**src/rtl/msdap_input_loader.sv**
```systemverilog
// Serial-to-parallel front end for the MSDAP filter datapath.
//
// Assembles framed, MSB-first 16-bit words from a bit-strobed serial stream and
// routes them, in load order, to the Rj memory, the coefficient memory and then
// the circular data memory. Each stored data sample is followed one cycle later
// by a start pulse to the ALU. Long runs of zero data words put the datapath to
// sleep until a nonzero word arrives.
//
// Ports:
//   clk, rst_n               clock, asynchronous active-low reset
//   bit_en, sdata, sframe    serial input (sdata/sframe sampled when bit_en = 1)
//   rj_we/waddr/wdata        Rj memory write port (16 x 8)
//   coeff_we/waddr/wdata     coefficient memory write port (512 x 16)
//   data_we/waddr/wdata      data memory write port (256 x 16, circular)
//   current_data_addr        address of the newest stored sample (to the ALU)
//   sample_valid             one-cycle ALU start pulse
//   sleeping, state          status: 0 LOAD_RJ, 1 LOAD_COEFF, 2 RUN, 3 SLEEP
module msdap_input_loader #(
  parameter int unsigned NUM_RJ      = 16,
  parameter int unsigned NUM_COEFF   = 512,
  parameter int unsigned SLEEP_ZEROS = 800
) (
  input  logic        clk,
  input  logic        rst_n,
  input  logic        bit_en,
  input  logic        sdata,
  input  logic        sframe,
  output logic        rj_we,
  output logic [3:0]  rj_waddr,
  output logic [7:0]  rj_wdata,
  output logic        coeff_we,
  output logic [8:0]  coeff_waddr,
  output logic [15:0] coeff_wdata,
  output logic        data_we,
  output logic [7:0]  data_waddr,
  output logic [15:0] data_wdata,
  output logic [7:0]  current_data_addr,
  output logic        sample_valid,
  output logic        sleeping,
  output logic [1:0]  state
);

  typedef enum logic [1:0] {
    StLoadRj    = 2'd0,
    StLoadCoeff = 2'd1,
    StRun       = 2'd2,
    StSleep     = 2'd3
  } state_e;

  localparam logic [3:0] RjLast    = 4'(NUM_RJ - 1);
  localparam logic [8:0] CoeffLast = 9'(NUM_COEFF - 1);
  localparam logic [9:0] SleepLast = 10'(SLEEP_ZEROS - 1);

  // Word assembler. Only 15 bits are stored: bit 16 is taken straight from
  // sdata on the completing edge, so the word is never held in the shifter.
  logic [14:0] shift_q;
  logic [4:0]  cnt_q;
  logic        word_done;
  logic [15:0] word;

  assign word_done = bit_en && !sframe && (cnt_q == 5'd15);
  assign word      = {shift_q, sdata};

  always_ff @(posedge clk or negedge rst_n) begin
    if (!rst_n) begin
      shift_q <= '0;
      cnt_q   <= '0;
    end else if (bit_en) begin
      if (sframe) begin
        // A frame marker always restarts the word, discarding any partial one.
        shift_q <= {14'b0, sdata};
        cnt_q   <= 5'd1;
      end else if (cnt_q != 5'd0) begin
        shift_q <= {shift_q[13:0], sdata};
        cnt_q   <= (cnt_q == 5'd15) ? 5'd0 : cnt_q + 5'd1;
      end
    end
  end

  // State machine: decides where each completed word goes.
  state_e     state_q, state_d;
  logic [9:0] zero_cnt_q, zero_cnt_d;
  logic       rj_wr, coeff_wr, data_wr;

  always_comb begin
    state_d    = state_q;
    zero_cnt_d = zero_cnt_q;
    rj_wr      = 1'b0;
    coeff_wr   = 1'b0;
    data_wr    = 1'b0;
    if (word_done) begin
      unique case (state_q)
        StLoadRj: begin
          rj_wr = 1'b1;
          if (rj_waddr == RjLast) state_d = StLoadCoeff;
        end
        StLoadCoeff: begin
          coeff_wr = 1'b1;
          if (coeff_waddr == CoeffLast) state_d = StRun;
        end
        StRun: begin
          data_wr = 1'b1;
          if (word == 16'd0) begin
            zero_cnt_d = zero_cnt_q + 10'd1;
            if (zero_cnt_q == SleepLast) state_d = StSleep;
          end else begin
            zero_cnt_d = 10'd0;
          end
        end
        StSleep: begin
          // Zero words are dropped entirely; the first nonzero word wakes up.
          if (word != 16'd0) begin
            data_wr    = 1'b1;
            zero_cnt_d = 10'd0;
            state_d    = StRun;
          end
        end
      endcase
    end
  end

  always_ff @(posedge clk or negedge rst_n) begin
    if (!rst_n) begin
      state_q    <= StLoadRj;
      zero_cnt_q <= '0;
    end else begin
      state_q    <= state_d;
      zero_cnt_q <= zero_cnt_d;
    end
  end

  // Registered write ports. Addresses advance on the edge that retires the
  // write, so each address is stable for the whole write cycle.
  always_ff @(posedge clk or negedge rst_n) begin
    if (!rst_n) begin
      rj_we             <= 1'b0;
      rj_waddr          <= '0;
      rj_wdata          <= '0;
      coeff_we          <= 1'b0;
      coeff_waddr       <= '0;
      coeff_wdata       <= '0;
      data_we           <= 1'b0;
      data_waddr        <= '0;
      data_wdata        <= '0;
      current_data_addr <= '0;
      sample_valid      <= 1'b0;
    end else begin
      rj_we        <= rj_wr;
      coeff_we     <= coeff_wr;
      data_we      <= data_wr;
      // The ALU starts only once the sample has been written to memory.
      sample_valid <= data_we;
      if (rj_wr)    rj_wdata    <= word[7:0];
      if (coeff_wr) coeff_wdata <= word;
      if (data_wr)  data_wdata  <= word;
      if (rj_we)    rj_waddr    <= rj_waddr + 4'd1;
      if (coeff_we) coeff_waddr <= coeff_waddr + 9'd1;
      if (data_we) begin
        current_data_addr <= data_waddr;
        data_waddr        <= data_waddr + 8'd1;
      end
    end
  end

  assign sleeping = (state_q == StSleep);
  assign state    = state_q;

endmodule
```
**config.mk**
```make
export PLATFORM = asap7
export DESIGN_NAME = msdap_input_loader
export DESIGN_NICKNAME = d
export VERILOG_FILES = /design/src/rtl/msdap_input_loader.sv
export SDC_FILE = /design/constraint.sdc
export NUM_CORES = 1
export LEC_CHECK = 0
export ABC_CLOCK_PERIOD_IN_PS = 290
export BUFFER_PORTS_ARGS = -buffer_cell BUFx4_ASAP7_75t_R
export CAP_MARGIN = 10
export CORE_ASPECT_RATIO = 1.2
export CORE_MARGIN = 1
export CORE_UTILIZATION = 50
export CORNER = TC
export DETAILED_ROUTE_END_ITERATION = 10
export GPL_TIMING_DRIVEN = 0
export PLACE_DENSITY = 0.77
export SETUP_SLACK_MARGIN = 30.0
export SKIP_CTS_REPAIR_TIMING = 1
export SLEW_MARGIN = 20
export SYNTH_ARGS = -nofsm -noshare
export SYNTH_HDL_FRONTEND = slang
export SYNTH_SLANG_ARGS = --single-unit
```
**constraint.sdc**
```tcl
# times in ps, capacitances in fF
create_clock -name clk -period 290 [get_ports clk]
set_input_delay 14.5 -clock clk [delete_from_list [all_inputs] [get_ports clk]]
set_output_delay 14.5 -clock clk [all_outputs]
set_load 5 [all_outputs]
```
**asap7_excerpts/config.mk**
```make
# Excerpt of asap7/config.mk
# A value set with ?= is a default, which the design's own settings replace.
export DONT_USE_CELLS          = *x1p*_ASAP7* *xp*_ASAP7*
export DONT_USE_CELLS          += SDF* ICG*
export IO_PLACER_H             ?= M4
export IO_PLACER_V             ?= M5
export MIN_ROUTING_LAYER       ?= M2
export MIN_CLK_ROUTING_LAYER   ?= M4
export MAX_ROUTING_LAYER       ?= M7
```
**asap7_excerpts/tech.lef**
```lef
# Excerpt of asap7/lef/asap7_tech_1x_201209.lef
LAYER M2
  TYPE ROUTING ;
  DIRECTION HORIZONTAL ;
  WIDTH 0.018 ;
  PITCH 0.045 0.036 ;
END M2
LAYER M3
  TYPE ROUTING ;
  DIRECTION VERTICAL ;
  PITCH 0.036 ;
  WIDTH 0.018 ;
END M3
LAYER M4
  TYPE ROUTING ;
  DIRECTION HORIZONTAL ;
  PITCH 0.048 ;
  WIDTH 0.024 ;
END M4
LAYER M5
  TYPE ROUTING ;
  DIRECTION VERTICAL ;
  PITCH 0.048 ;
  WIDTH 0.024 ;
END M5
LAYER M6
  TYPE ROUTING ;
  DIRECTION HORIZONTAL ;
  PITCH 0.064 ;
  WIDTH 0.032 ;
END M6
LAYER M7
  TYPE ROUTING ;
  DIRECTION VERTICAL ;
  PITCH 0.064 ;
  WIDTH 0.032 ;
  TYPE ROUTING ;
  DIRECTION VERTICAL ;
END M7
# Excerpt of asap7/lef/asap7sc7p5t_28_R_1x_220121a.lef
SITE asap7sc7p5t
  CLASS CORE ;
  SIZE 0.054 BY 0.270 ;
END asap7sc7p5t
```
**asap7_excerpts/setRC.tcl**
```tcl
# Excerpt of asap7/setRC.tcl
# kohm/um and fF/um, for estimates until the routed wires are extracted.
set_layer_rc -layer M2 -resistance 4.62311E-02 -capacitance 1.84542E-01
set_layer_rc -layer M3 -resistance 3.63251E-02 -capacitance 1.53955E-01
set_layer_rc -layer M4 -resistance 2.03083E-02 -capacitance 1.89434E-01
set_layer_rc -layer M5 -resistance 1.93005E-02 -capacitance 1.71593E-01
set_layer_rc -layer M6 -resistance 1.18619E-02 -capacitance 1.76146E-01
set_layer_rc -layer M7 -resistance 1.25311E-02 -capacitance 1.47030E-01
set_wire_rc -signal -resistance 3.23151E-02 -capacitance 1.73323E-01
set_wire_rc -clock -resistance 5.13971E-02 -capacitance 1.44549E-01
```
**asap7_excerpts/cells.lib**
```liberty
/* Excerpt of the cell library that the flow read, with its values unchanged. Cells: for some kinds
   of gate, the type with the most total area after synthesis of run 1. It also covers part of the
   worst setup path after layout of run 1. Delay tables are given for some arcs of that path.
   Further tables are examples, with their first few index points only. Units and nominal
   conditions, the same in each file, are given once. Other cells, attributes and tables are
   omitted. */
/* asap7/lib/NLDM/asap7sc7p5t_INVBUF_RVT_TT_nldm_220122.lib.gz */
library (asap7sc7p5t_INVBUF_RVT_TT_nldm_211120) {
  delay_model : table_lookup;
  capacitive_load_unit (1,ff);
  leakage_power_unit : "1pW";
  time_unit : "1ps";
  voltage_unit : "1V";
  nom_temperature : 25;
  nom_voltage : 0.7;
  operating_conditions (PVT_0P7V_25C) {
    process : 1;
    temperature : 25;
    voltage : 0.7;
  }
  cell (INVx1_ASAP7_75t_R) {
    area : 0.04374;
    leakage_power () {
      value : 51.1588;
    }
    pin (Y) {
      direction : output;
      function : "!A";
    }
    pin (A) {
      direction : input;
      capacitance : 0.619928;
      rise_capacitance : 0.619928;
      fall_capacitance : 0.619647;
    }
  }
}
/* asap7/lib/NLDM/asap7sc7p5t_OA_RVT_TT_nldm_211120.lib.gz */
library (asap7sc7p5t_OA_RVT_TT_nldm_211120) {
  lu_table_template (delay_template_7x7_x1) {
    variable_1 : input_net_transition;
    variable_2 : total_output_net_capacitance;
  }
  power_lut_template (power_template_7x7_x1) {
    variable_1 : input_transition_time;
    variable_2 : total_output_net_capacitance;
  }
  cell (OA21x2_ASAP7_75t_R) {
    area : 0.10206;
    leakage_power () {
      value : 177.822;
    }
    pin (Y) {
      direction : output;
      function : "(A1 * B) + (A2 * B)";
      timing () {
        related_pin : "A2";
        timing_sense : positive_unate;
        timing_type : combinational;
        cell_rise (delay_template_7x7_x1) {
          index_1 ("5, 10, 20, 40, 80, 160, 320");
          index_2 ("1.44, 2.88, 5.76, 11.52, 23.04, 46.08, 92.16");
          values ( \
            "20.4887, 24.1613, 30.5242, 42.2934, 65.2524, 110.895, 202.052", \
            "21.9589, 25.6327, 31.9927, 43.7654, 66.7226, 112.372, 203.535", \
            "25.0815, 28.7889, 35.1427, 46.9353, 69.8954, 115.543, 206.698", \
            "30.4579, 34.2161, 40.6171, 52.3912, 75.3931, 120.895, 212.078", \
            "37.5219, 41.3087, 47.7612, 59.6693, 82.7728, 128.479, 219.645", \
            "46.9983, 50.9958, 57.5729, 69.4294, 92.5003, 138.457, 229.699", \
            "59.203, 63.6629, 70.8794, 82.654, 105.725, 151.373, 243.092" \
          );
        }
      }
      internal_power () {
        related_pin : "B";
        when : "(!A1 * A2)";
        rise_power (power_template_7x7_x1) {
          index_1 ("5, 10, 20");
          index_2 ("1.44, 2.88");
          values ( \
            "0.171632, 0.179926", \
            "0.167973, 0.176017", \
            "0.163838, 0.167562" \
          );
        }
      }
    }
    pin (A1) {
      direction : input;
      capacitance : 0.554684;
      rise_capacitance : 0.547145;
      fall_capacitance : 0.554684;
    }
    pin (A2) {
      direction : input;
      capacitance : 0.584891;
      rise_capacitance : 0.583924;
      fall_capacitance : 0.584891;
    }
    pin (B) {
      direction : input;
      capacitance : 0.572654;
      rise_capacitance : 0.572654;
      fall_capacitance : 0.565111;
    }
  }
}
/* asap7/lib/NLDM/asap7sc7p5t_SEQ_RVT_TT_nldm_220123.lib */
library (asap7sc7p5t_SEQ_RVT_TT_nldm_220123) {
  lu_table_template (delay_template_7x7) {
    variable_1 : input_net_transition;
    variable_2 : total_output_net_capacitance;
  }
  power_lut_template (passive_power_template_7x1) {
    variable_1 : input_transition_time;
  }
  cell (DFFASRHQNx1_ASAP7_75t_R) {
    area : 0.37908;
    leakage_power () {
      value : 288.555;
    }
    pin (QN) {
      direction : output;
      function : "IQN";
      timing () {
        related_pin : "CLK";
        timing_sense : non_unate;
        timing_type : rising_edge;
        cell_fall (delay_template_7x7) {
          index_1 ("5, 10, 20, 40, 80, 160, 320");
          index_2 ("0.72, 1.44, 2.88, 5.76, 11.52, 23.04, 46.08");
          values ( \
            "52.3163, 58.133, 67.2161, 80.6453, 102.26, 141.037, 216.121", \
            "54.0278, 59.8579, 68.9454, 82.3745, 103.994, 142.767, 217.848", \
            "57.3852, 63.2169, 72.3062, 85.7377, 107.359, 146.133, 221.215", \
            "63.0432, 68.8819, 77.9739, 91.4094, 113.046, 151.79, 226.828", \
            "71.2421, 77.1001, 86.1947, 99.6339, 121.274, 160.028, 235.072", \
            "82.509, 88.3227, 97.4044, 110.844, 132.466, 171.227, 246.26", \
            "97.6352, 103.419, 112.47, 125.896, 147.549, 186.348, 261.403" \
          );
        }
      }
    }
    pin (CLK) {
      direction : input;
      capacitance : 0.462899;
      rise_capacitance : 0.462899;
      fall_capacitance : 0.461096;
      internal_power () {
        when : "(!D * !RESETN * !SETN * !QN)";
        rise_power (passive_power_template_7x1) {
          index_1 ("5, 10");
          values ( \
            "0.267014, 0.264108" \
          );
        }
      }
    }
    pin (D) {
      direction : input;
      capacitance : 0.561679;
      rise_capacitance : 0.561679;
      fall_capacitance : 0.558755;
    }
    pin (RESETN) {
      direction : input;
      capacitance : 0.73979;
      rise_capacitance : 0.73979;
      fall_capacitance : 0.737324;
    }
    pin (SETN) {
      direction : input;
      capacitance : 1.07945;
      rise_capacitance : 1.07724;
      fall_capacitance : 1.07945;
    }
    ff (IQN,IQNN) {
      clear : "!SETN";
      clocked_on : "CLK";
      next_state : "!D";
      preset : "!RESETN";
    }
  }
}
/* asap7/lib/NLDM/asap7sc7p5t_SIMPLE_RVT_TT_nldm_211120.lib.gz */
library (asap7sc7p5t_SIMPLE_RVT_TT_nldm_211120) {
  lu_table_template (delay_template_7x7_x1) {
    variable_1 : input_net_transition;
    variable_2 : total_output_net_capacitance;
  }
  cell (OR4x1_ASAP7_75t_R) {
    area : 0.10206;
    pin (Y) {
      direction : output;
      function : "(A) + (B) + (C) + (D)";
      timing () {
        related_pin : "A";
        timing_sense : positive_unate;
        timing_type : combinational;
        cell_fall (delay_template_7x7_x1) {
          index_1 ("5, 10, 20, 40, 80, 160, 320");
          index_2 ("0.72, 1.44, 2.88, 5.76, 11.52, 23.04, 46.08");
          values ( \
            "31.7586, 35.8419, 42.4204, 53.4668, 73.1916, 110.874, 185.607", \
            "32.5444, 36.6141, 43.2247, 54.2586, 73.9771, 111.687, 186.401", \
            "34.8746, 38.9533, 45.5377, 56.5837, 76.3293, 114.017, 188.751", \
            "40.6072, 44.657, 51.1899, 62.2446, 81.9758, 119.677, 194.4", \
            "49.3428, 53.5045, 60.4767, 71.8602, 91.7959, 129.553, 204.302", \
            "62.3564, 66.7744, 73.6248, 84.9738, 105.066, 143.264, 217.928", \
            "81.5583, 86.2878, 93.4991, 105.023, 125.225, 163.369, 238.772" \
          );
        }
      }
    }
    pin (A) {
      direction : input;
      capacitance : 0.596175;
      rise_capacitance : 0.596175;
      fall_capacitance : 0.592498;
    }
    pin (B) {
      direction : input;
      capacitance : 0.551855;
      rise_capacitance : 0.541074;
      fall_capacitance : 0.551855;
    }
    pin (C) {
      direction : input;
      capacitance : 0.547777;
      rise_capacitance : 0.537029;
      fall_capacitance : 0.547777;
    }
    pin (D) {
      direction : input;
      capacitance : 0.567232;
      rise_capacitance : 0.554792;
      fall_capacitance : 0.567232;
    }
  }
}
```
# Word-level counts from Yosys, hierarchy flattened
# Index checks and enable logic that the tools add are counted.
word_totals:
  mem_count: 0
  mem_bits_ro: 0
  ram_bits: 0
  out_inout_bits: 76
  elab_cells: 65
  latch_bits: 0
  register_bits: 105
  in_bits: 5
op_classes:
  n_eq_ne: 12
  mux: 21
  shift: 0
  bitwise_logic: 0
  div_mod_pow: 0
  mul: 0
  reduce_logical: 12
  n_addsub: 5
  magnitude_cmp: 0
ops:
  columns: ["operator", "count"]
  rows:
  - ["15-bit 2-to-1 mux", 2]
  - ["10-bit 2-to-1 mux", 2]
  - ["10-bit case mux with 2 select lines", 1]
  - ["16-bit zero test", 1]
  - ["16-bit nonzero test", 1]
  - ["5-bit 2-to-1 mux", 3]
  - ["10-bit by 1-bit adder with 10-bit output (second input constant)", 1]
  - ["10-bit equality test (second input constant)", 1]
  - ["2-bit 2-to-1 mux", 5]
  - ["9-bit by 1-bit adder with 9-bit output (second input constant)", 1]
  - ["9-bit equality test (second input constant)", 1]
  - ["8-bit by 1-bit adder with 8-bit output (second input constant)", 1]
  - ["2-bit != test (second input constant)", 4]
  - ["2-bit case mux with 4 select lines", 1]
  - ["1-bit 2-to-1 mux", 6]
  - ["6-bit AND reduction", 1]
  - ["5-bit by 1-bit adder with 5-bit output (second input constant)", 1]
  - ["5-bit by 4-bit equality test with 1-bit output (second input constant)", 1]
  - ["5-bit nonzero test", 1]
  - ["4-bit by 1-bit adder with 4-bit output (second input constant)", 1]
  - ["2-bit equality test (second input constant)", 2]
  - ["4-bit equality test (second input constant)", 1]
  - ["2-bit nonzero test", 2]
  - ["3-bit AND reduction", 1]
  - ["other kinds (7)", 8]

# Longest topological paths before layout
# Gate-level depths: netlist of run 1.
depth:
  depth_word: 4
  ltp_mapped: 8
  ltp_nobuf: 6

# Worst setup path before layout of run 1
# Ideal clock, no wire load.
synth_timing:
  path_type: "flip-flop to flip-flop"
  start: "reg shift_q[10]"
  end: "reg data_wdata[11]"
  path_stages_with_launch: 8
  setup_ps: 26.3
  required_ps: 263.7
  period_less_slack_ps: 302.0
  slack_ps: -12.0
  n_path_buf: 1
  t_arrival_ps: 275.7
  cell_sequence: "DFFASRHQNx1 AND4x1 AND5x1 AO31x2 OR2x6 INVx8 BUFx12f AOI21x1"
synth_between:
  elab_chain_cells: 4
synth_rtl:
  columns: ["item", "line_no", "rtl"]
  rows:
  - ["start: declaration", "56", "logic [14:0] shift_q;"]
  - ["start signal: assignment", "71", "shift_q <= {14'b0, sdata};"]
  - ["start signal: assignment", "74", "shift_q <= {shift_q[13:0], sdata};"]
  - ["16-bit nonzero test", "112", "if (word != 16'd0) begin"]
  - ["1-bit 2-to-1 mux", "112", null]
  - ["1-bit case mux with 2 select lines", "92", "unique case (state_q)"]
  - ["1-bit 2-to-1 mux", "91", "if (word_done) begin"]
  - ["named net data_wr", "83", "logic rj_wr, coeff_wr, data_wr;"]
  - ["end signal: assignment", "155", "if (data_wr) data_wdata <= word;"]
  - ["end: declaration", "36", "output logic [15:0] data_wdata,"]
# The timed path passes the listed nets, and every way through them passes these cells.
# A chain may end at the register's enable or synchronous reset.

# Worst setup path in the final report of run 1
layout_timing:
  start: "reg cnt_q[0]"
  end: "reg coeff_wdata[6]"
layout_between:
  elab_chain_cells: 3
layout_rtl:
  columns: ["item", "line_no", "rtl"]
  rows:
  - ["start: declaration", "57", "logic [4:0] cnt_q;"]
  - ["start signal: assignment", "75", "cnt_q <= (cnt_q == 5'd15) ? 5'd0 : cnt_q + 5'd1;"]
  - ["5-bit by 4-bit equality test with 1-bit output", "61", "assign word_done = bit_en && !sframe && (cnt_q == 5'd15);"]
  - ["1-bit logical AND", "61", null]
  - ["1-bit 2-to-1 mux", "91", null]
  - ["end signal: assignment", "154", "if (coeff_wr) coeff_wdata <= word;"]
  - ["end: declaration", "33", "output logic [15:0] coeff_wdata,"]
# No other way between the ends.

# The excerpt's cells in the synthesized netlist of run 1
synth_cell_usage:
  columns: ["cell", "count", "total_area_um2"]
  rows:
  - ["DFFASRHQNx1", 105, 39.803]
  - ["OA21x2", 52, 5.307]
  - ["INVx1", 95, 4.155]
  - ["OR4x1", 8, 0.816]
  - ["other types (32)", 223, 23.211]
  - ["total", 483, 73.294]

# Slew, load and delay along the final worst setup path of run 1
# Extracted parasitics: loads include the wires, and delays are computed at the effective capacitance, not at the whole load.
layout_launch:
  path_type: "flip-flop to flip-flop"
  launch_clk_at_ps: 66.3
layout_path_arcs:
  columns: ["cell", "arc", "edges", "wire_delay_in_ps", "input_transition_ps", "load_cap_fF", "arc_delay_ps", "t_out_ps"]
  rows:
  - ["DFFASRHQNx1", "CLK -> QN", "rise -> fall", 0.0, 29.6, 1.37, 65.3, 131.7]
  - ["BUFx6f", "A -> Y", "fall -> fall", 0.1, 27.0, 3.81, 23.9, 155.7]
  - ["OR4x1", "C -> Y", "fall -> fall", 0.6, 10.0, 1.51, 41.4, 197.7]
  - ["OR4x1", "A -> Y", "fall -> fall", 0.1, 20.1, 3.29, 46.9, 244.6]
  - ["OR3x1", "B -> Y", "fall -> fall", 0.5, 32.7, 2.56, 41.9, 287.1]
  - ["INVx3", "A -> Y", "fall -> rise", 0.2, 25.4, 8.63, 21.8, 309.1]
  - ["BUFx3", "A -> Y", "rise -> rise", 2.0, 32.8, 5.48, 29.8, 340.8]
  - ["OA21x2", "A2 -> Y", "rise -> rise", 0.6, 21.2, 0.73, 23.6, 365.0]
layout_capture:
  t_arrival_ps: 365.1
  required_ps: 343.6
  slack_ps: -21.5

==> qor.csv, run 1 <==
metric,value,unit
ys_ff_latch,105,
reg2reg_from,cnt_q[0]$_DFFE_PN0P_,
seq_area_frac_synth,54.3,%
grt_pass1_vias,4684,
drt-m2-wl,502,um
numPortBuffers,79,
start_kind,flop,
power_density,7620,nW/um2
cap_viol_max_count,0,
synth_fa_ha_area_share,0,%
cts_tree,done,
drt_pass1_iterations,4,
drtIter0Drc,94,
antennaDiodeCount,0,
finalNonFillerCells,850,
htree_levels,3,
yosys.area.top_type,DFFASRHQNx1,
n_fill_cell,685,
slew_headroom,64.2,%
final_antenna_net_count,0,
crit_required,344,ps
worstSetupEndpointType,flop,
clock_latency,67,ps
viasPerCell,6.24,
fin_area,99.2,um2
dieHeight,15.3,um
place.gp.congestion,0.555,
netlist-cell-type-count,36,
drt_drc_violations_left,0,
m4_length,137,um
failed_checks,setup timing,
wl_per_cell,1.83,um
final_util,69.5,%
row_count,48,
cts_root_buf,BUFx4,
status,finished with violations,
ir_worst_vdd,4.36,mV
worstSetupPathType,reg2reg,
wl_m3,873,um
synth-main-ff-cell,DFFASRHQNx1,
syn_to_final_growth,35.3,%
clock_sinks,105,
finalClockSkew,4.83,ps
hold_path_class,in2reg,
grt_pass1_wl,2.24,mm
synth-xor-area-share,3.28,%
numCtsBuffers,9,
start_util,51.3,%
core,143,um2
setup_viol,50,
crit_arrival,365,ps
overflow,0,
synth_area,73.3,um2
register_area,39.8,um2
tns,-678,ps
synth_area_leaders,"DFFASRHQNx1, OA21x2, INVx1",
wl,1.56,mm
cts.path.max_buffers,2,
hold_violations,0,
p_leak,90.5,nW
rsz0062_at_grt,yes,
setup_ws,-21.5,ps
final_nets,756,
slew_violations,0,
synth_compound_area_share,16.9,%
dieArea,199,um2
multi_input_area,27.3,um2
post-route-min-period,311,ps
finalCritPeriodShare,107,%
ys_warn_count,1,
min_from,bit_en,
avgSynthCellArea,0.152,um2
synthSimpleGateAreaFrac,15.9,%
drive_above_1_share,38.6,%
cp_max_fo,7,
path_clk_slew,30,ps
die_w,13.1,um
synth_top_area_share,54.3,%
grt_max_degree,106,
dp.cells,762,
vias,5306,
synth-async-reset-ratio,100,%
tightest_slew,115,ps
crit_start,cnt_q[0]$_DFFE_PN0P_,
synth_comb_area_leader,compound AO/OA/AOI/OAI gates,
track_usage,8.78,%
synth_cells,483,
placed_area,89.0,um2
dp_hpwl,1.03,mm
place_ws,-30.4,ps
clock.fmax,3210,MHz
ios,81,
[registers in the layout, indices dropped and copies added, names as in the netlist, 2 cells and up]
register           flops
coeff_waddr            9
rj_wdata               8
data_waddr             8
shift_q               15
coeff_wdata           16
rj_waddr               4
state                  2
cnt_q                  5
current_data_addr      8
zero_cnt_q            10
data_wdata            16
[power breakdown]
| part | total (mW) | switching, mW | internal, mW |
|---|---|---|---|
| clock network | 0.202 | 0.134 | 0.0677 |
| registers | 0.334 | 0.0167 | 0.317 |
| logic | 0.220 | 0.116 | 0.103 |
[worst paths after layout]
check | to | slack [ps] | cells after the start
min | cnt_q[0]$_DFFE_PN0P_ | 9 | 4
min reg2reg | current_data_addr[5]$_DFFE_PN0P_ | 69 | 2
max in group asynchronous | shift_q[3]$_DFFE_PN0P_ | 217 | 5
max reg2reg | coeff_wdata[6]$_DFFE_PN0P_ | -21 | 7
min in group asynchronous | rj_wdata[6]$_DFFE_PN0P_ | 16 | 5
max | coeff_wdata[6]$_DFFE_PN0P_ | -21 | 7
[synthesized netlist by cell type, drive strengths merged, types with 8 or more instances]
library cell	instances
AND4	10
BUF	26
INV	98
AO21	15
OR3	32
OR4	8
OAI21	20
XNOR2	12
NAND2	35
AND2	10
OA21	52
NOR2	10
DFFASRHQN	105
AOI21	20
[cell usage in the layout, fill, tap and decap left out, drive strengths merged, types with 6 or more instances in the layout]
master	instances
AOI21	20
OAI21	20
NAND2	35
AND2	10
AND4	10
OR2	6
NOR2	10
TIEHI	105
INV	101
AO21	15
DFFASRHQN	105
XNOR2	12
OR3	32
OA21	52
BUF	190
OR4	8
[kinds of logic (layout without fill, tap and decap cells)]
kind of cell	count (synthesis)	in the layout
flops	105	105
compound gates	114	114
buf+inv	124	291
simple gates	124	124
other cells	1	105
xor+xnor	15	15
[cell type report]
| type | count | area share [%] |
|---|---|---|
| well taps | 96 | 2.82 |
| inverters | 98 | 4.50 |
| flip-flops and latches | 105 | 40.1 |
| tie cells | 105 | 4.63 |
| plain buffers | 26 | 3.28 |
| multi-input cells | 253 | 27.5 |
| repair buffers | 153 | 15.9 |
| clock inverters | 3 | 0.235 |
| clock buffers | 11 | 1.07 |
[worst max-delay path: stages (launching register included)]
cell and delay [ps]:
DFFASRHQNx1 65, BUFx6f 24, OR4x1 41, OR4x1 47
OR3x1 42, INVx3 22, BUFx3 30, OA21x2 24
[through the flow]
| stage | total power, mW | hold WS (ps) |
|---|---|---|
| CTS | 0.714 | -21.6 |
| global route | 0.777 | 7.58 |
| detailed placement | 0.521 | 54.3 |
| floorplan | 0.468 | -6.66 |
| global placement | 0.519 | 53.8 |
| finish | 0.756 | 9.44 |
[per-layer routing]
layer  track usage (%)  up-vias  share of wire [%]
M4                2.65       64                8.8
M7                   0        -                  0
M2                18.3     2946                 32
M5                2.71        0                3.0
M1                   -     1973                  -
M6                   0        0                  0
M3                19.1      323                 56
Note: power is estimated with default switching activity, not from simulation.
==> inputs of run 2 (changes only) <==
--- a/config.mk
+++ b/config.mk
@@ -14,6 +14,7 @@
 export CORNER = TC
 export DETAILED_ROUTE_END_ITERATION = 10
 export GPL_TIMING_DRIVEN = 0
+export MAX_ROUTING_LAYER = M5
 export PLACE_DENSITY = 0.77
 export SETUP_SLACK_MARGIN = 30.0
 export SKIP_CTS_REPAIR_TIMING = 1
==> qor.csv, run 2 (same netlist as run 1, synthesis figures left out) <==
metric,value,unit
status,finished with violations,
failed_checks,setup timing,
slowest_stage,DFFASRHQNx1,
n_fill_cell,685,
drive_above_1_share,38.6,%
worstSetupPathType,reg2reg,
ir_worst_vdd,4.37,mV
register_area,39.8,um2
p_clk_share,26.7,%
ios,81,
crit_required,344,ps
placed_area,89.0,um2
finalNonFillerCells,850,
cp_max_fo,7,
place.gp.congestion,0.599,
power_switching_share,35.4,%
clock_sinks,105,
finalClockSkew,4.76,ps
dieArea,199,um2
final_antenna_net_count,0,
setup_viol,50,
track_usage,11.4,%
start_util,51.3,%
slew_headroom,57.2,%
row_count,48,
start_kind,flop,
setup_ws,-20.9,ps
drt_pass1_iterations,3,
htree_levels,3,
p_total,0.756,mW
multi_input_area,27.3,um2
post-route-min-period,311,ps
fin_area,99.2,um2
final_nets,756,
cts_tree,done,
tightest_slew,137,ps
core,143,um2
cap_viol_max_count,0,
crit_path_frequent_cell,OR4x1,
cts_root_buf,BUFx4,
grt_pass1_wl,2.24,mm
syn_to_final_growth,35.3,%
power_density,7620,nW/um2
seqPwrFrac,44.2,%
path_clk_slew,29,ps
numCtsBuffers,9,
viasPerCell,6.18,
hold_violations,0,
intPower,0.488,mW
wl,1.56,mm
place_ws,-30.5,ps
finalCritPeriodShare,107,%
wl_per_cell,1.83,um
antennaDiodeCount,0,
grt_max_degree,106,
crit_chain,"BUFx6f, OR4x1, OR4x1, OR3x1, INVx3, BUFx3, OA21x2",
crit_path_max_incr_delay,65,ps
cts.path.max_buffers,2,
clock_latency,67,ps
combPwrFrac,29.1,%
clock.fmax,3220,MHz
slew_violations,0,
grt_pass1_vias,4688,
p_leak,90.5,nW
numPortBuffers,79,
worstSetupEndpointType,flop,
hold_path_class,in2reg,
rsz0062_at_grt,yes,
vias,5249,
dp.cells,762,
final_cell_mix,"DFFASRHQNx1, TIEHIx1, INVx1",
die_w,13.1,um
crit_arrival,365,ps
dp_hpwl,1.03,mm
overflow,0,
dieHeight,15.3,um
top_regs,"coeff_wdata (16), data_wdata (16), shift_q (15)",
power_switching,0.268,mW
drtIter0Drc,79,
drt_drc_violations_left,0,
==> run 2: cell counts in the layout (fill, tap and decap cells not counted) <==
No cell type changed its count.
==> run 2: worst max-delay path: cells and delay by family (launching register included) <==
kind | cells | cell delay (ps)
compound gates | 1 | 24
buf+inv | 3 | 75
flops | 1 | 65
simple gates | 3 | 131
==> run 2: cell type report <==
class | count | share of cell area [%]
Clock inverter | 3 | 0.235
Clock buffer | 11 | 1.07
Multi-Input combinational cell | 253 | 27.5
Sequential cell | 105 | 40.1
Buffer | 26 | 3.28
Tap cell | 96 | 2.82
Inverter | 98 | 4.50
Timing Repair Buffer | 153 | 15.9
Tie cell | 105 | 4.63
==> run 2: worst paths after layout <==
| kind | start | endpoint | slack [ps] | depth (start not counted) |
|---|---|---|---|---|
| hold reg to reg | current_data_addr[5]$_DFFE_PN0P_ | current_data_addr[5]$_DFFE_PN0P_ | 69 | 2 |
| max in group asynchronous | rst_n | coeff_wdata[7]$_DFFE_PN0P_ | 209 | 5 |
| min in group asynchronous | rst_n | rj_wdata[2]$_DFFE_PN0P_ | 15 | 5 |
| hold / removal | bit_en | cnt_q[0]$_DFFE_PN0P_ | 10 | 4 |
| setup / recovery | cnt_q[0]$_DFFE_PN0P_ | coeff_wdata[6]$_DFFE_PN0P_ | -21 | 7 |
| setup reg to reg | cnt_q[0]$_DFFE_PN0P_ | coeff_wdata[6]$_DFFE_PN0P_ | -21 | 7 |
==> run 2: through the flow <==
| stage | util [%] | hold WS, ps | TNS, ps |
|---|---|---|---|
| after floorplan | - | -6.66 | -47.3 |
| after global placement | 62.3 | 53.9 | -785 |
| after detailed placement | 62.3 | 54.3 | -926 |
| after CTS | 63.2 | -21.6 | -1204 |
| after global routing | 69.5 | 7.57 | -958 |
| final | 69.5 | 10.2 | -666 |
==> run 2: per-layer routing <==
metal / wire (um) / track usage, % / up-vias
M6: 0 / - / 0
M4: 125 / 2.24 / 64
M3: 869 / 19.0 / 318
M7: 0 / - / -
M1: - / - / 1973
M2: 510 / 18.8 / 2894
M5: 50 / 2.87 / 0
==> run 2: power groups by stage <==
stage | Combinational [mW] | Clock (mW) | Sequential, mW
finish | 0.220 | 0.202 | 0.334
global route | 0.228 | 0.214 | 0.335
CTS | 0.178 | 0.202 | 0.334
detailed placement | 0.177 | 0 | 0.344
global placement | 0.176 | 0 | 0.343
floorplan | 0.127 | 0 | 0.341
==> inputs of run 3 (changes only) <==
--- a/config.mk
+++ b/config.mk
@@ -12,7 +12,9 @@
 export CORE_MARGIN = 1
 export CORE_UTILIZATION = 50
 export CORNER = TC
+export CTS_BUF_LIST = BUFx4_ASAP7_75t_R BUFx8_ASAP7_75t_R
 export DETAILED_ROUTE_END_ITERATION = 10
+export GPL_ROUTABILITY_DRIVEN = 0
 export GPL_TIMING_DRIVEN = 0
 export MAX_ROUTING_LAYER = M5
 export PLACE_DENSITY = 0.77
==> qor.csv, run 3 (same netlist as run 1, synthesis figures left out) <==
metric,value,unit
status,finished with violations,
failed_checks,setup timing,
fin_area,99.2,um2
worst_hold_path.endpoint,cnt_q[0]$_DFFE_PN0P_,
reg2reg_depth,7,
ir_worst_vdd,4.35,mV
crit_required,344,ps
clock_latency,66,ps
drt_drc_violations_left,0,
final_antenna_net_count,0,
ios,81,
worstSetupPathType,reg2reg,
wl,1.55,mm
setup_viol,50,
m4_length,126,um
min_from,bit_en,
row_count,48,
core,143,um2
dieHeight,15.3,um
register_area,39.8,um2
drive_above_1_share,38.5,%
worstSetupEndpointType,flop,
n_fill_cell,691,
reg2reg_from,cnt_q[0]$_DFFE_PN0P_,
syn_to_final_growth,35.3,%
setup_ws,-21.0,ps
grt_max_degree,106,
finalNonFillerCells,849,
die_w,13.1,um
wl_m3,863,um
cp_max_fo,7,
hold_path_class,in2reg,
r2r_end,coeff_wdata[6]$_DFFE_PN0P_,
start_kind,flop,
vias,5272,
drt-m2-wl,511,um
slew_headroom,52.2,%
track_usage,11.5,%
crit_arrival,365,ps
dp_hpwl,1.03,mm
final_cell_mix,"DFFASRHQNx1, TIEHIx1, INVx1",
drt_pass1_iterations,4,
hold_violations,0,
dp.cells,762,
post-route-min-period,311,ps
clock_sinks,105,
whs,10.8,ps
tightest_slew,153,ps
finalCritPeriodShare,107,%
multi_input_area,27.3,um2
rsz0062_at_grt,yes,
final_util,69.5,%
drtIter0Drc,101,
path_clk_slew,29,ps
cts.path.max_buffers,2,
cts_root_buf,BUFx4,
numCtsBuffers,9,
top_regs,"coeff_wdata (16), data_wdata (16), shift_q (15)",
viasPerCell,6.21,
crit_start,cnt_q[0]$_DFFE_PN0P_,
numPortBuffers,79,
reg2reg_slack,-21,ps
hold_depth,4,
overflow,0,
grt_pass1_wl,2.24,mm
cts_tree,done,
final_nets,755,
slew_violations,0,
finalClockSkew,4.64,ps
p_leak,90.5,nW
placed_area,89.0,um2
grt_pass1_vias,4685,
power_density,7660,nW/um2
antennaDiodeCount,0,
dieArea,199,um2
start_util,51.3,%
wl_per_cell,1.83,um
clock.fmax,3220,MHz
cap_viol_max_count,0,
htree_levels,3,
## run 3: cell types whose count changed in the layout (fill, tap and decap cells not counted)
cell   previous run  this run
BUFx3            53        52
BUFx2            21        19
BUFx4            88        90
## run 3: layer usage
| metal | track usage [%] | share of wire, % |
|---|---|---|
| M6 | - | 0 |
| M3 | 18.9 | 56 |
| M2 | 18.9 | 33 |
| M7 | - | 0 |
| M4 | 2.24 | 8.1 |
| M5 | 2.87 | 3.2 |
## run 3: report_power, final
group	internal (mW)	leakage (nW)	switching [mW]
sequential	0.317	16.8	0.0167
clock	0.0730	1.57	0.134
combinational	0.103	72.1	0.116
## run 3: cell type report
type,instances,share of cell area [%]
Buffer,26,3.28
Tap cell,96,2.82
Multi-Input combinational cell,253,27.5
Sequential cell,105,40.1
Clock buffer,11,1.13
Tie cell,105,4.63
Inverter,98,4.50
Clock inverter,3,0.235
Timing Repair Buffer,152,15.8
## run 3: worst max path at each step
| stage | end | cells past startpoint |
|---|---|---|
| after CTS | zero_cnt_q[3]$_DFFE_PN0P_ | 7 |
| after global routing | data_wdata[6]$_DFFE_PN0P_ | 7 |
| final | coeff_wdata[6]$_DFFE_PN0P_ | 7 |
| after floorplan | zero_cnt_q[3]$_DFFE_PN0P_ | 7 |
| after global placement | data_wdata[12]$_DFFE_PN0P_ | 7 |
| after detailed placement | data_wdata[10]$_DFFE_PN0P_ | 7 |
## run 3: critical path, cell delays in order, from the launching register on
cell	delay, ps
DFFASRHQNx1	65
BUFx6f	24
OR4x1	41
OR4x1	47
OR3x1	42
INVx3	22
BUFx3	30
OA21x2	24
## run 3: per-stage QoR
| stage | TNS, ps | setup WS (ps) | power [mW] |
|---|---|---|---|
| final | -687 | -21.0 | 0.760 |
| after global routing | -962 | -25.9 | 0.782 |
| after CTS | -1213 | -33.8 | 0.720 |
| after detailed placement | -926 | -30.5 | 0.521 |
| after global placement | -785 | -28.7 | 0.519 |
| after floorplan | -47.3 | -7.29 | 0.468 |
